==> src/rtl/edge_frame_ctrl.sv <==
// Frame sequencer: streams one frame (plus flush lines) into the edge filter, thresholds its output into edge memory.
// Stream and writes lag reads/filter beats by one register; no backpressure, one beat per de cycle each way.
module edge_frame_ctrl #(
  parameter int WIDTH       = 8,
  parameter int H_RES       = 640,
  parameter int V_RES       = 480,
  parameter int H_BLANK     = 16,
  parameter int VS_LEN      = 4,
  parameter int FLUSH_LINES = 2,
  parameter int SKIP_PIX    = 641,
  parameter int DRAIN_CYC   = 8,
  parameter int AW          = $clog2(H_RES*V_RES)
) (
  input  logic             clk,
  input  logic             rstn,
  input  logic             start,
  input  logic [WIDTH-1:0] thresh,
  output logic             busy,
  output logic             done,
  output logic             err,
  output logic             fb_rd_en,
  output logic [AW-1:0]    fb_rd_addr,
  input  logic [WIDTH-1:0] fb_rd_data,
  output logic             f_vsync,
  output logic             f_hsync,
  output logic             f_de,
  output logic [WIDTH-1:0] f_data,
  input  logic             f_o_de,
  input  logic [WIDTH-1:0] f_o_data,
  output logic             em_wr_en,
  output logic [AW-1:0]    em_wr_addr,
  output logic             em_wr_data
);

  localparam int TOTAL  = H_RES * V_RES;
  localparam int BEATS  = (V_RES + FLUSH_LINES) * H_RES;
  localparam int CMAX   = (BEATS > SKIP_PIX) ? BEATS : SKIP_PIX;
  localparam int CW     = $clog2(CMAX + 1);
  localparam int PM1    = (H_RES > H_BLANK) ? H_RES : H_BLANK;
  localparam int PM2    = (VS_LEN > DRAIN_CYC) ? VS_LEN : DRAIN_CYC;
  localparam int PH_MAX = (PM1 > PM2) ? PM1 : PM2;
  localparam int PW     = $clog2(PH_MAX + 1);
  localparam int LMAX   = (V_RES > FLUSH_LINES) ? V_RES : FLUSH_LINES;
  localparam int LW     = $clog2(LMAX + 1);

  localparam logic [PW-1:0] VS_END  = PW'(VS_LEN - 1);
  localparam logic [PW-1:0] H_END   = PW'(H_RES - 1);
  localparam logic [PW-1:0] HB_END  = PW'(H_BLANK - 1);
  localparam logic [PW-1:0] DR_END  = PW'(DRAIN_CYC - 1);
  localparam logic [PW-1:0] HS_LEN  = PW'(2);
  localparam logic [LW-1:0] L_END   = LW'(V_RES - 1);
  localparam logic [LW-1:0] FL_END  = LW'(FLUSH_LINES - 1);
  localparam logic [AW-1:0] RD_END  = AW'(TOTAL - 1);
  localparam logic [CW-1:0] TOTAL_C = CW'(TOTAL);
  localparam logic [CW-1:0] SKIP_C  = CW'(SKIP_PIX);

  typedef enum logic [2:0] {S_IDLE, S_VS, S_LINE, S_HB, S_FLUSH, S_DRAIN, S_FIN} state_t;

  state_t           state, state_nxt;
  logic [PW-1:0]    ph, ph_nxt;
  logic [LW-1:0]    ln, ln_nxt;
  logic             fl_blank, fl_blank_nxt;
  logic [AW-1:0]    rd_addr, rd_addr_nxt;
  logic             accept;
  logic             vs_ph, hs_ph, de_ph, src_ph;
  logic             src_fb;
  logic [CW-1:0]    beat_cnt, wr_cnt;
  logic [WIDTH-1:0] thresh_q;

  always_ff @(posedge clk or negedge rstn) begin
    if (!rstn) begin
      state    <= S_IDLE;
      ph       <= '0;
      ln       <= '0;
      fl_blank <= 1'b0;
      rd_addr  <= '0;
    end else begin
      state    <= state_nxt;
      ph       <= ph_nxt;
      ln       <= ln_nxt;
      fl_blank <= fl_blank_nxt;
      rd_addr  <= rd_addr_nxt;
    end
  end

  always_comb begin
    state_nxt    = state;
    ph_nxt       = ph;
    ln_nxt       = ln;
    fl_blank_nxt = fl_blank;
    rd_addr_nxt  = rd_addr;
    accept       = 1'b0;
    busy         = (state != S_IDLE);
    done         = (state == S_FIN);
    err          = (state == S_FIN) && (wr_cnt != TOTAL_C);
    fb_rd_en     = (state == S_LINE);
    vs_ph        = (state == S_VS);
    src_ph       = (state == S_LINE);
    de_ph        = (state == S_LINE) || (state == S_FLUSH && !fl_blank);
    hs_ph        = ((state == S_HB) || (state == S_FLUSH && fl_blank)) && (ph < HS_LEN);
    case (state)
      S_IDLE: begin
        if (start) begin
          accept       = 1'b1;
          state_nxt    = S_VS;
          ph_nxt       = '0;
          ln_nxt       = '0;
          fl_blank_nxt = 1'b0;
          rd_addr_nxt  = '0;
        end
      end
      S_VS: begin
        if (ph == VS_END) begin
          state_nxt = S_LINE;
          ph_nxt    = '0;
        end else ph_nxt = ph + 1'b1;
      end
      S_LINE: begin
        // Address parks on the last pixel rather than wrapping past the frame.
        if (rd_addr != RD_END) rd_addr_nxt = rd_addr + 1'b1;
        if (ph == H_END) begin
          state_nxt = S_HB;
          ph_nxt    = '0;
        end else ph_nxt = ph + 1'b1;
      end
      S_HB: begin
        if (ph == HB_END) begin
          ph_nxt = '0;
          if (ln == L_END) begin
            ln_nxt    = '0;
            state_nxt = (FLUSH_LINES > 0) ? S_FLUSH : S_DRAIN;
          end else begin
            ln_nxt    = ln + 1'b1;
            state_nxt = S_LINE;
          end
        end else ph_nxt = ph + 1'b1;
      end
      S_FLUSH: begin
        if (!fl_blank) begin
          if (ph == H_END) begin
            fl_blank_nxt = 1'b1;
            ph_nxt       = '0;
          end else ph_nxt = ph + 1'b1;
        end else if (ph == HB_END) begin
          ph_nxt       = '0;
          fl_blank_nxt = 1'b0;
          if (ln == FL_END) state_nxt = S_DRAIN;
          else ln_nxt = ln + 1'b1;
        end else ph_nxt = ph + 1'b1;
      end
      S_DRAIN: begin
        if (ph == DR_END) begin
          state_nxt = S_FIN;
          ph_nxt    = '0;
        end else ph_nxt = ph + 1'b1;
      end
      S_FIN:   state_nxt = S_IDLE;
      default: state_nxt = S_IDLE;
    endcase
  end

  assign fb_rd_addr = rd_addr;

  // Sync/de ride one register behind the read so they line up with the RAM's 1-cycle data.
  always_ff @(posedge clk or negedge rstn) begin
    if (!rstn) begin
      f_vsync <= 1'b0;
      f_hsync <= 1'b0;
      f_de    <= 1'b0;
      src_fb  <= 1'b0;
    end else begin
      f_vsync <= vs_ph;
      f_hsync <= hs_ph;
      f_de    <= de_ph;
      src_fb  <= src_ph;
    end
  end

  assign f_data = src_fb ? fb_rd_data : '0;

  always_ff @(posedge clk or negedge rstn) begin
    if (!rstn) begin
      beat_cnt   <= '0;
      wr_cnt     <= '0;
      thresh_q   <= '0;
      em_wr_en   <= 1'b0;
      em_wr_addr <= '0;
      em_wr_data <= 1'b0;
    end else if (accept) begin
      beat_cnt <= '0;
      wr_cnt   <= '0;
      thresh_q <= thresh;
      em_wr_en <= 1'b0;
    end else begin
      em_wr_en <= 1'b0;
      if (f_o_de && busy) begin
        // beat_cnt only needs to reach SKIP_PIX, so it saturates there.
        if (beat_cnt < SKIP_C) begin
          beat_cnt <= beat_cnt + 1'b1;
        end else if (wr_cnt < TOTAL_C) begin
          em_wr_en   <= 1'b1;
          em_wr_addr <= wr_cnt[AW-1:0];
          em_wr_data <= (f_o_data >= thresh_q);
          wr_cnt     <= wr_cnt + 1'b1;
        end
      end
    end
  end

endmodule

==> config.mk <==
export PLATFORM = asap7
export DESIGN_NAME = edge_frame_ctrl
export DESIGN_NICKNAME = d
export VERILOG_FILES = /design/src/rtl/edge_frame_ctrl.sv
export SDC_FILE = /design/constraint.sdc
export NUM_CORES = 1
export LEC_CHECK = 0
export ABC_AREA = 0
export BUFFER_PORTS_ARGS = -buffer_cell BUFx2_ASAP7_75t_R
export CORE_ASPECT_RATIO = 1.25
export CORE_MARGIN = 0.5
export CORE_UTILIZATION = 59
export CORNER = TC
export CTS_CLUSTER_DIAMETER = 25
export DETAILED_ROUTE_END_ITERATION = 16
export HOLD_SLACK_MARGIN = 3.0
export PLACE_DENSITY = 0.84
export SLEW_MARGIN = 30
export SYNTH_ARGS = -nofsm -noshare
export SYNTH_HDL_FRONTEND = slang
export SYNTH_SLANG_ARGS = --single-unit
==> constraint.sdc <==
# times in ps, capacitances in fF
create_clock -name clk -period 400 [get_ports clk]
set_input_delay 120 -clock clk [delete_from_list [all_inputs] [get_ports clk]]
set_output_delay 120 -clock clk [all_outputs]
set_load 0.5 [all_outputs]
==> flow_metrics.py, run 1 <==
metrics = {
    "worst_setup_path": {
        "cp_top_family": "simple AND/OR/NAND/NOR gates",
        "end_kind": "primary output",
        "path_cells": "OR2x2 -> OR3x1 -> INVx1 -> AND5x1 -> NAND2x1 -> AND2x2 -> BUFx3",
        "critPathRequiredTime_ps": 280,
        "cp.arrival_ps": 307,
        "cp_num_buf_inv": 2,
        "cp_max_fo": 2,
        "cp_slowest_cell": "DFFASRHQNx1",
        "start_kind": "flop",
        "slowest_delay_ps": 63,
        "criticalPathCategory": "reg2out",
    },
    "power_and_ir_drop": {
        "ir_drop_uv": 5150,
        "leakage_nw": 80.0,
        "total_power_mw": 0.872,
        "power_density_nw_per_um2": 8220,
    },
    "yosys": {
        "synth_area_per_cell_sq_um": 0.148,
        "synth-seq-cells": 113,
        "synth_warnings": 1,
        "synthArstFlopShare_pct": 100,
        "ys_types": 41,
        "seq_area_frac_synth_pct": 49.2,
        "synth_ff_type": "DFFASRHQNx1",
        "syn_area_sq_um": 87.1,
        "synth_cells": 589,
    },
    "run_status": {
        "violations": "negative setup slack",
        "status": "complete, but fails checks",
    },
    "clock_tree": {
        "htree_levels": 4,
        "cts_tree": "built",
        "root_buffer": "BUFx4",
        "path_clk_slew_ps": 14,
        "numCtsBuffers": 17,
        "clkSinkCount": 113,
        "insertion_delay_ps": 83,
        "clockBufferDepth": 2,
    },
    "sta": {
        "period_share_pct": 107,
        "rsz0062_at_grt": "true",
        "clock_skew_ps": 5.45,
        "setup_ws_ps": -26.8,
        "tns_ps": -26.8,
        "worstMarginPinSlew_ps": 147,
        "finalSetupViolations": 1,
        "drv_slew": 0,
        "fmax_ghz": 2.34,
        "slew-limit-headroom_pct": 53.9,
        "layout_min_cycle_time_ps": 427,
        "hold_violations": 0,
    },
    "global_routing": {
        "grt_usage_pct": 11.6,
        "grt_max_degree": 47,
        "grt_pass1_vias": 5785,
        "overflow": 0,
        "grt_first_pass_wirelength_mm": 2.61,
    },
    "routing": {
        "viasPerCell": 6.79,
        "firstDrtPassIters": 4,
        "avgRoutedWirePerCell_microns": 1.75,
        "first_iter_violations": 176,
        "drc": 0,
        "routed_wl_mm": 1.60,
        "vias": 6190,
        "ant_nets": 0,
    },
    "final_layout": {
        "instances_no_fill": 911,
        "antenna_cells": 0,
        "area_delta_synth_final_pct": 21.9,
        "drive_above_1_share_pct": 31.9,
        "nNetsFinal": 827,
        "design_area_sq_um": 106,
    },
    "floorplan": {
        "die_w_microns": 11.9,
        "start_util_pct": 59.7,
        "top_level_ports": 83,
        "die_h_microns": 14.6,
        "dieArea_sq_um": 173,
        "rows": 50,
        "core_sq_um": 146,
    },
    "placed_design": {
        "place_area_sq_um": 100,
        "place_congestion": 0.552,
        "hpwlAfterDp_mm": 1.14,
        "dp_cells": 873,
        "io_buffers": 82,
    },
    "flow_run": {
        "drv_cap": 0,
    },
    "hold_path": {
        "hp-class": "in2async",
    },
}
==> metrics by stage <==
stage               utilization (%)  setup WS (ps)  hold slack [ps]
floorplan                         -           60.2             56.1
global placement               68.7           40.4             58.5
detailed placement             68.7           38.2             58.9
CTS                            72.6          -31.7             57.5
global route                   72.8          -38.2             53.3
finish                         72.8          -26.8             56.4
==> cells in the mapped netlist, types with 3 or more instances <==
cell type    number  area share, %
AND2x2           29            2.9
AND3x1           33            3.3
AND4x1            9            1.1
AND5x1            5           0.67
AO21x1           33            3.3
AO32x1            6           0.80
AOI21x1           6           0.80
BUFx2            16            1.3
BUFx6f            3           0.50
DFFASRHQNx1     113             49
INVx1            74            3.7
MAJx2             3           0.45
NAND2x1          40            4.0
NOR2x1           32            3.2
NOR3x1            3           0.55
OA211x2          20            2.7
OA21x2           30            3.5
OAI21x1          23            3.1
OR2x2            16            1.6
OR3x1            29            2.9
OR4x1            16            1.9
OR5x1             8            1.1
XNOR2x2          12            2.2
XOR2x2            8            1.5
==> cells in the final DEF (no fill, tap or decap), types with 3 or more instances in the layout <==
cell type	synthesis	layout
BUFx10	0	19
AND3x1	33	33
NOR3x1	3	3
NOR2x1	32	32
OA211x2	20	20
OR2x2	16	16
AND2x2	29	29
BUFx3	1	18
DFFASRHQNx1	113	113
MAJx2	3	3
NAND2x1	40	40
OR3x1	29	29
TIEHIx1	1	113
INVx3	0	3
OA21x2	30	30
INVx1	74	74
OR4x1	16	16
INVx4	0	4
OAI21x1	23	23
XNOR2x2	12	12
BUFx2	16	80
OR5x1	8	8
AO21x1	33	33
AND4x1	9	9
AO32x1	6	6
BUFx8	0	5
XOR2x2	8	8
AND5x1	5	5
AOI21x1	6	6
==> cells by family after synthesis <==
| logic type | after synthesis | synth area share [%] |
|---|---|---|
| other | 1 | 0.0502 |
| AOI/OAI and AO/OA | 128 | 16.0 |
| DFF | 113 | 49.2 |
| buffers and inverters | 97 | 5.93 |
| adders and majority gates | 3 | 0.452 |
| and+or+nand+nor | 227 | 24.7 |
| xor gates and xnor gates | 20 | 3.68 |
==> timing repair <==
action | CTS | global route
hold buffers | 0 | 0
resized for setup | 2 | 0
setup buffers | 4 | 3
setup endpoints to repair | 2 | 1
pin swaps | 4 | 3
==> registers in the layout, summed over array words and instances, names as in the netlist <==
signal,count
beat_cnt,19
em_wr_addr,19
em_wr_data,1
em_wr_en,1
f_de,1
f_hsync,1
f_vsync,1
fb_rd_addr,19
fl_blank,1
ln,9
ph,10
src_fb,1
state,3
thresh_q,8
wr_cnt,19
==> area by class of cell <==
type | count | area (sq um)
Clock inverter | 6 | 0.496
Fill cell | 693 | 39.6
Timing Repair Buffer | 100 | 7.70
Clock buffer | 25 | 4.86
Sequential cell | 113 | 42.8
Inverter | 76 | 3.37
Tie cell | 113 | 4.94
Multi-Input combinational cell | 378 | 39.1
Tap cell | 100 | 2.92
==> where the power goes <==
group | internal [mW] | switching [mW]
combinational | 0.0761 | 0.0616
clock | 0.253 | 0.139
sequential | 0.307 | 0.0355
==> worst paths after layout <==
| kind | depth (start not counted) | slack (ps) | start | end |
|---|---|---|---|---|
| setup reg to reg | 6 | 33 | fb_rd_addr[7]$_DFFE_PN0P_ | fb_rd_addr[1]$_DFFE_PN0P_ |
| hold / removal | 1 | 56 | rstn | em_wr_addr[5]$_DFFE_PN0P_ |
| setup / recovery | 7 | -27 | wr_cnt[13]$_DFFE_PN0P_ | err |
| hold reg to reg | 1 | 59 | beat_cnt[17]$_DFFE_PN0P_ | beat_cnt[17]$_DFFE_PN0P_ |
| min in group clk | 2 | 58 | thresh[3] | thresh_q[3]$_DFFE_PN0P_ |
| max in group asynchronous | 2 | 237 | rstn | ph[1]$_DFFE_PN0P_ |
==> layer usage <==
layer / global-route usage (%) / share of wire [%] / wire length [microns] / vias to the layer above
M1: - / - / - / 2319
M6: 0 / 0 / 0 / 0
M4: 2.76 / 9.3 / 148 / 54
M3: 24.2 / 53 / 851 / 369
M7: 0 / 0 / 0 / -
M2: 26.7 / 35 / 555 / 3448
M5: 3.31 / 2.6 / 42 / 0
Power figures use the tool's default switching activity.
==> run 2: changes to the inputs <==
--- a/config.mk
+++ b/config.mk
@@ -9,12 +9,12 @@
 export BUFFER_PORTS_ARGS = -buffer_cell BUFx2_ASAP7_75t_R
 export CORE_ASPECT_RATIO = 1.25
 export CORE_MARGIN = 0.5
-export CORE_UTILIZATION = 59
+export CORE_UTILIZATION = 30
 export CORNER = TC
 export CTS_CLUSTER_DIAMETER = 25
 export DETAILED_ROUTE_END_ITERATION = 16
 export HOLD_SLACK_MARGIN = 3.0
-export PLACE_DENSITY = 0.84
+export PLACE_DENSITY = 0.51
 export SLEW_MARGIN = 30
 export SYNTH_ARGS = -nofsm -noshare
 export SYNTH_HDL_FRONTEND = slang
==> flow_metrics.py, run 2 (synthesized netlist as in run 1, its figures left out) <==
metrics = {
    "final_layout": {
        "n_fill_cell": 1435,
        "area_delta_synth_final_pct": 23.8,
        "nNetsFinal": 832,
        "layout_common_cells": "DFFASRHQNx1, TIEHIx1, BUFx2",
        "drive_above_1_share_pct": 32.6,
        "instances_no_fill": 957,
        "antenna_cells": 0,
    },
    "floorplan": {
        "top_level_ports": 83,
        "rows": 70,
        "die_w_microns": 16.2,
        "core_sq_um": 287,
        "start_util_pct": 30.4,
        "die_h_microns": 20.1,
        "dieArea_sq_um": 326,
    },
    "worst_setup_path": {
        "r2r-end": "fb_rd_addr[1]$_DFFE_PN0P_",
        "cp_top_family": "simple AND/OR/NAND/NOR gates",
        "cp.arrival_ps": 304,
        "criticalPathCategory": "reg2out",
        "end_kind": "primary output",
        "ff2ff_path_depth": 6,
        "r2r_slack_ps": 29,
        "cp_slowest_cell": "DFFASRHQNx1",
        "reg2reg_from": "fb_rd_addr[7]$_DFFE_PN0P_",
        "slowest_delay_ps": 62,
        "cp_num_buf_inv": 2,
        "cp_max_fo": 2,
        "start_kind": "flop",
        "path_cells": "OR2x2 -> OR3x1 -> INVx1 -> AND5x1 -> NAND2x1 -> AND2x2 -> BUFx3",
        "critPathRequiredTime_ps": 280,
    },
    "routing": {
        "drc": 0,
        "firstDrtPassIters": 3,
        "ant_nets": 0,
        "first_iter_violations": 137,
        "avgRoutedWirePerCell_microns": 1.76,
        "viasPerCell": 6.29,
        "vias": 6024,
        "routed_wl_mm": 1.68,
    },
    "sta": {
        "period_share_pct": 106,
        "slew-limit-headroom_pct": 55.2,
        "layout_min_cycle_time_ps": 424,
        "finalSetupViolations": 1,
        "fmax_ghz": 2.36,
        "rsz0062_at_grt": "true",
        "drv_slew": 0,
        "setup_ws_ps": -23.7,
        "tns_ps": -23.7,
        "worstMarginPinSlew_ps": 143,
        "clock_skew_ps": 4.99,
        "hold_violations": 0,
    },
    "power_and_ir_drop": {
        "pwr-share-seq_pct": 38.9,
        "leakage_nw": 80.8,
        "p_sw_share_pct": 27.1,
        "intPower_mw": 0.640,
        "p_comb_share_pct": 15.6,
        "power_density_nw_per_um2": 8150,
        "ir_drop_uv": 2690,
        "power.share.clock_pct": 45.6,
        "p_switching_mw": 0.239,
    },
    "global_routing": {
        "overflow": 0,
        "grt_first_pass_wirelength_mm": 2.74,
        "grt_max_degree": 44,
        "grt_usage_pct": 6.51,
        "grt_pass1_vias": 5758,
    },
    "placed_design": {
        "io_buffers": 82,
        "dp_cells": 918,
        "hpwlAfterDp_mm": 1.20,
        "place_congestion": 0.542,
    },
    "clock_tree": {
        "ctsHoldBuffers": 0,
        "cts_tree": "built",
        "numCtsBuffers": 17,
        "htree_levels": 4,
        "path_clk_slew_ps": 14,
        "clkSinkCount": 113,
        "insertion_delay_ps": 84,
        "clockBufferDepth": 2,
        "root_buffer": "BUFx4",
    },
    "run_status": {
        "status": "complete, but fails checks",
        "violations": "negative setup slack",
    },
    "hold_path": {
        "hp-class": "in2async",
    },
    "flow_run": {
        "drv_cap": 0,
    },
}
## run 2: cell types whose count changed in the layout (fill, tap and decap cells not counted)
| cell | delta |
|---|---|
| BUFx10 | +1 |
| BUFx2 | +1 |
| BUFx3 | +6 |
| BUFx6f | -1 |
| BUFx8 | -1 |
| INVx1 | -1 |
| INVx2 | +2 |
| INVx3 | +1 |
| INVx4 | -2 |
## run 2: what timing repair did
action                     in CTS  in global routing
setup buffers                   6                  1
resized for setup               1                  1
pin swaps                       2                  2
setup endpoints to repair       3                  2
## run 2: cell type report
type,instances,area [sq um],share of cell area [%]
Sequential cell,113,42.8,39.7
Multi-Input combinational cell,378,39.1,36.2
Timing Repair Buffer,105,8.08,7.49
Clock buffer,26,4.96,4.60
Tie cell,113,4.94,4.59
Tap cell,140,4.08,3.79
Inverter,76,3.37,3.12
Clock inverter,6,0.467,0.433
## run 2: stage by stage
step	util, %	cell area, sq um	power (mW)	setup slack (ps)	hold WS, ps
global placement	35.5	102	0.483	36.7	58.8
global route	37.6	108	0.908	-36.7	50.9
floorplan	-	92.0	0.443	60.2	56.1
detailed placement	35.5	102	0.484	33.4	58.7
CTS	37.5	108	0.888	-30.6	53.4
finish	37.6	108	0.879	-23.7	53.7
## run 2: worst max path at each step
| stage | startpoint | slack [ps] | to | depth (start not counted) |
|---|---|---|---|---|
| after CTS | wr_cnt[12]$_DFFE_PN0P_ | -31 | err | 7 |
| after global routing | wr_cnt[12]$_DFFE_PN0P_ | -37 | err | 7 |
| final | wr_cnt[12]$_DFFE_PN0P_ | -24 | err | 7 |
| after global placement | f_o_de | 37 | wr_cnt[15]$_DFFE_PN0P_ | 8 |
| after floorplan | fb_rd_addr[3]$_DFFE_PN0P_ | 60 | fb_rd_addr[18]$_DFFE_PN0P_ | 6 |
| after detailed placement | f_o_de | 33 | wr_cnt[15]$_DFFE_PN0P_ | 8 |
## run 2: per-layer routing
layer  wire length, microns  track usage, %  part of all wire [%]
M5                       46            2.12                   2.7
M6                        0               0                     0
M4                       98            1.89                   5.8
M3                      895            13.7                    53
M2                      643            14.0                    38
M7                        0               0                     0
## run 2: power groups by stage
stage / combinational (mW) / clock (mW) / sequential, mW
floorplan: 0.102 / 0 / 0.341
global placement: 0.135 / 0 / 0.348
detailed placement: 0.135 / 0 / 0.348
CTS: 0.137 / 0.408 / 0.342
global route: 0.146 / 0.418 / 0.345
finish: 0.137 / 0.400 / 0.342
==> run 3: changes to the inputs <==
--- a/config.mk
+++ b/config.mk
@@ -7,7 +7,6 @@
 export LEC_CHECK = 0
 export ABC_AREA = 0
 export BUFFER_PORTS_ARGS = -buffer_cell BUFx2_ASAP7_75t_R
-export CORE_ASPECT_RATIO = 1.25
 export CORE_MARGIN = 0.5
 export CORE_UTILIZATION = 30
 export CORNER = TC
@@ -15,6 +14,7 @@
 export DETAILED_ROUTE_END_ITERATION = 16
 export HOLD_SLACK_MARGIN = 3.0
 export PLACE_DENSITY = 0.51
+export SKIP_LAST_GASP = 1
 export SLEW_MARGIN = 30
 export SYNTH_ARGS = -nofsm -noshare
 export SYNTH_HDL_FRONTEND = slang
==> constraint.sdc (replaced) <==
# times in ps, capacitances in fF
create_clock -name clk -period 440 [get_ports clk]
set_input_delay 132 -clock clk [delete_from_list [all_inputs] [get_ports clk]]
set_output_delay 132 -clock clk [all_outputs]
set_load 0.5 [all_outputs]
==> flow_metrics.py, run 3 (synthesized netlist as in run 1, its figures left out) <==
metrics = {
    "run_status": {
        "status": "finished clean",
    },
    "sta": {
        "finalSetupViolations": 0,
        "slew-limit-headroom_pct": 57.9,
        "layout_min_cycle_time_ps": 438,
        "fmax_ghz": 2.28,
        "drv_slew": 0,
        "clock_skew_ps": 5.32,
        "hold_violations": 0,
        "rsz0062_at_grt": "true",
        "tns_ps": 0,
        "worstMarginPinSlew_ps": 135,
        "period_share_pct": 99.6,
    },
    "clock_tree": {
        "numCtsBuffers": 17,
        "cts_tree": "built",
        "post_cts_resized": 0,
        "root_buffer": "BUFx4",
        "clkSinkCount": 113,
        "clockBufferDepth": 2,
        "htree_levels": 4,
        "ctsHoldBuffers": 0,
        "path_clk_slew_ps": 15,
        "insertion_delay_ps": 83,
    },
    "worst_setup_path": {
        "start_kind": "flop",
        "criticalPathCategory": "reg2out",
        "reg2reg_from": "fb_rd_addr[7]$_DFFE_PN0P_",
        "r2r_slack_ps": 67,
        "critPathRequiredTime_ps": 308,
        "cp_max_fo": 2,
        "ff2ff_path_depth": 6,
        "r2r-end": "fb_rd_addr[1]$_DFFE_PN0P_",
        "crit_start": "wr_cnt[12]$_DFFE_PN0P_",
        "crit_end": "err",
        "end_kind": "primary output",
        "cp.arrival_ps": 306,
    },
    "final_layout": {
        "area_delta_synth_final_pct": 22.4,
        "nNetsFinal": 827,
        "drive_above_1_share_pct": 32.0,
        "layout_common_cells": "DFFASRHQNx1, TIEHIx1, BUFx2",
        "antenna_cells": 0,
    },
    "power_and_ir_drop": {
        "p_sw_share_pct": 29.1,
        "power_density_nw_per_um2": 7330,
        "p_comb_share_pct": 15.9,
        "intPower_mw": 0.554,
        "total_power_mw": 0.781,
        "leakage_nw": 79.5,
        "pwr-share-seq_pct": 39.7,
        "ir_drop_uv": 2250,
        "p_switching_mw": 0.227,
        "power.share.clock_pct": 44.4,
    },
    "routing": {
        "drc": 0,
        "first_iter_violations": 133,
        "viasPerCell": 6.40,
        "vias": 5994,
        "routed_wl_mm": 1.75,
        "avgRoutedWirePerCell_microns": 1.87,
        "firstDrtPassIters": 3,
        "ant_nets": 0,
    },
    "floorplan": {
        "die_h_microns": 18.0,
        "core_sq_um": 284,
        "start_util_pct": 30.7,
        "top_level_ports": 83,
        "die_w_microns": 18.0,
        "dieArea_sq_um": 325,
        "rows": 62,
    },
    "placed_design": {
        "io_buffers": 82,
        "hpwlAfterDp_mm": 1.24,
        "place_congestion": 0.545,
    },
    "flow_run": {
        "drv_cap": 0,
    },
    "hold_path": {
        "hp-class": "reg2reg",
    },
    "global_routing": {
        "grt_first_pass_wirelength_mm": 2.80,
        "grt_usage_pct": 6.83,
        "overflow": 0,
        "grt_max_degree": 50,
        "grt_pass1_vias": 5595,
    },
}
==> run 3: changes by cell type in the layout (fill, tap and decap cells not counted), moves of 2 or more <==
cell,before,now
INVx6,0,2
BUFx3,24,18
INVx4,2,4
BUFx8,4,2
==> run 3: cell type report <==
cell class | count | area, sq um
multi-input cells | 378 | 39.1
fillers | 1447 | 177
flip-flops and latches | 113 | 42.8
well taps | 124 | 3.62
clock buffers | 22 | 4.20
repair buffers | 100 | 7.68
clock inverters | 10 | 0.904
inverters | 76 | 3.35
tie cells | 113 | 4.94
==> run 3: timing repair <==
| item | in CTS | in global routing |
|---|---|---|
| setup buffers | 6 | 0 |
| endpoints found under the setup margin | 2 | 1 |
| pin swaps | 3 | 2 |
==> run 3: per-layer routing <==
| metal | vias to the layer above | global-route usage [%] | wire length, microns |
|---|---|---|---|
| M1 | 2320 | - | - |
| M2 | 3379 | 16.7 | 772 |
| M3 | 231 | 12.8 | 822 |
| M4 | 64 | 1.62 | 92 |
| M5 | 0 | 2.66 | 67 |
| M6 | 0 | 0 | 0 |
| M7 | - | 0 | 0 |
==> run 3: worst min-delay path by stage <==
| stage | from | cells past startpoint | to |
|---|---|---|---|
| final | beat_cnt[10]$_DFFE_PN0P_ | 1 | beat_cnt[10]$_DFFE_PN0P_ |
| after global routing | beat_cnt[10]$_DFFE_PN0P_ | 1 | beat_cnt[10]$_DFFE_PN0P_ |
| after CTS | beat_cnt[10]$_DFFE_PN0P_ | 1 | beat_cnt[10]$_DFFE_PN0P_ |
| after detailed placement | beat_cnt[10]$_DFFE_PN0P_ | 1 | beat_cnt[10]$_DFFE_PN0P_ |
| after global placement | beat_cnt[10]$_DFFE_PN0P_ | 1 | beat_cnt[10]$_DFFE_PN0P_ |
| after floorplan | beat_cnt[10]$_DFFE_PN0P_ | 1 | beat_cnt[10]$_DFFE_PN0P_ |
==> run 3: stage by stage <==
| stage | instance area, sq um | util, % | worst slack [ps] | hold WS, ps | cells |
|---|---|---|---|---|---|
| after detailed placement | 101 | 35.6 | 55.0 | 58.3 | 898 |
| after CTS | 107 | 37.6 | -3.38 | 58.4 | 936 |
| after global routing | 107 | 37.6 | -12.3 | 60.2 | 936 |
| after global placement | 101 | 35.6 | 59.0 | 58.5 | 898 |
| final | 107 | 37.6 | 1.85 | 58.0 | 936 |
| after floorplan | 92.0 | - | 88.7 | 56.1 | 701 |
==> run 3: worst max-delay path, cell delays in order, from the launching register on <==
cell and delay, ps:
DFFASRHQNx1 62, OR2x2 29, OR3x1 28, INVx1 9
AND5x1 42, NAND2x1 13, AND2x2 21, BUFx2 17
==> run 3: power groups by stage <==
stage	sequential, mW	clock [mW]	combinational, mW
after floorplan	0.310	0	0.0925
after global placement	0.316	0	0.123
after detailed placement	0.316	0	0.123
after CTS	0.310	0.352	0.125
after global routing	0.312	0.363	0.132
final	0.310	0.347	0.124
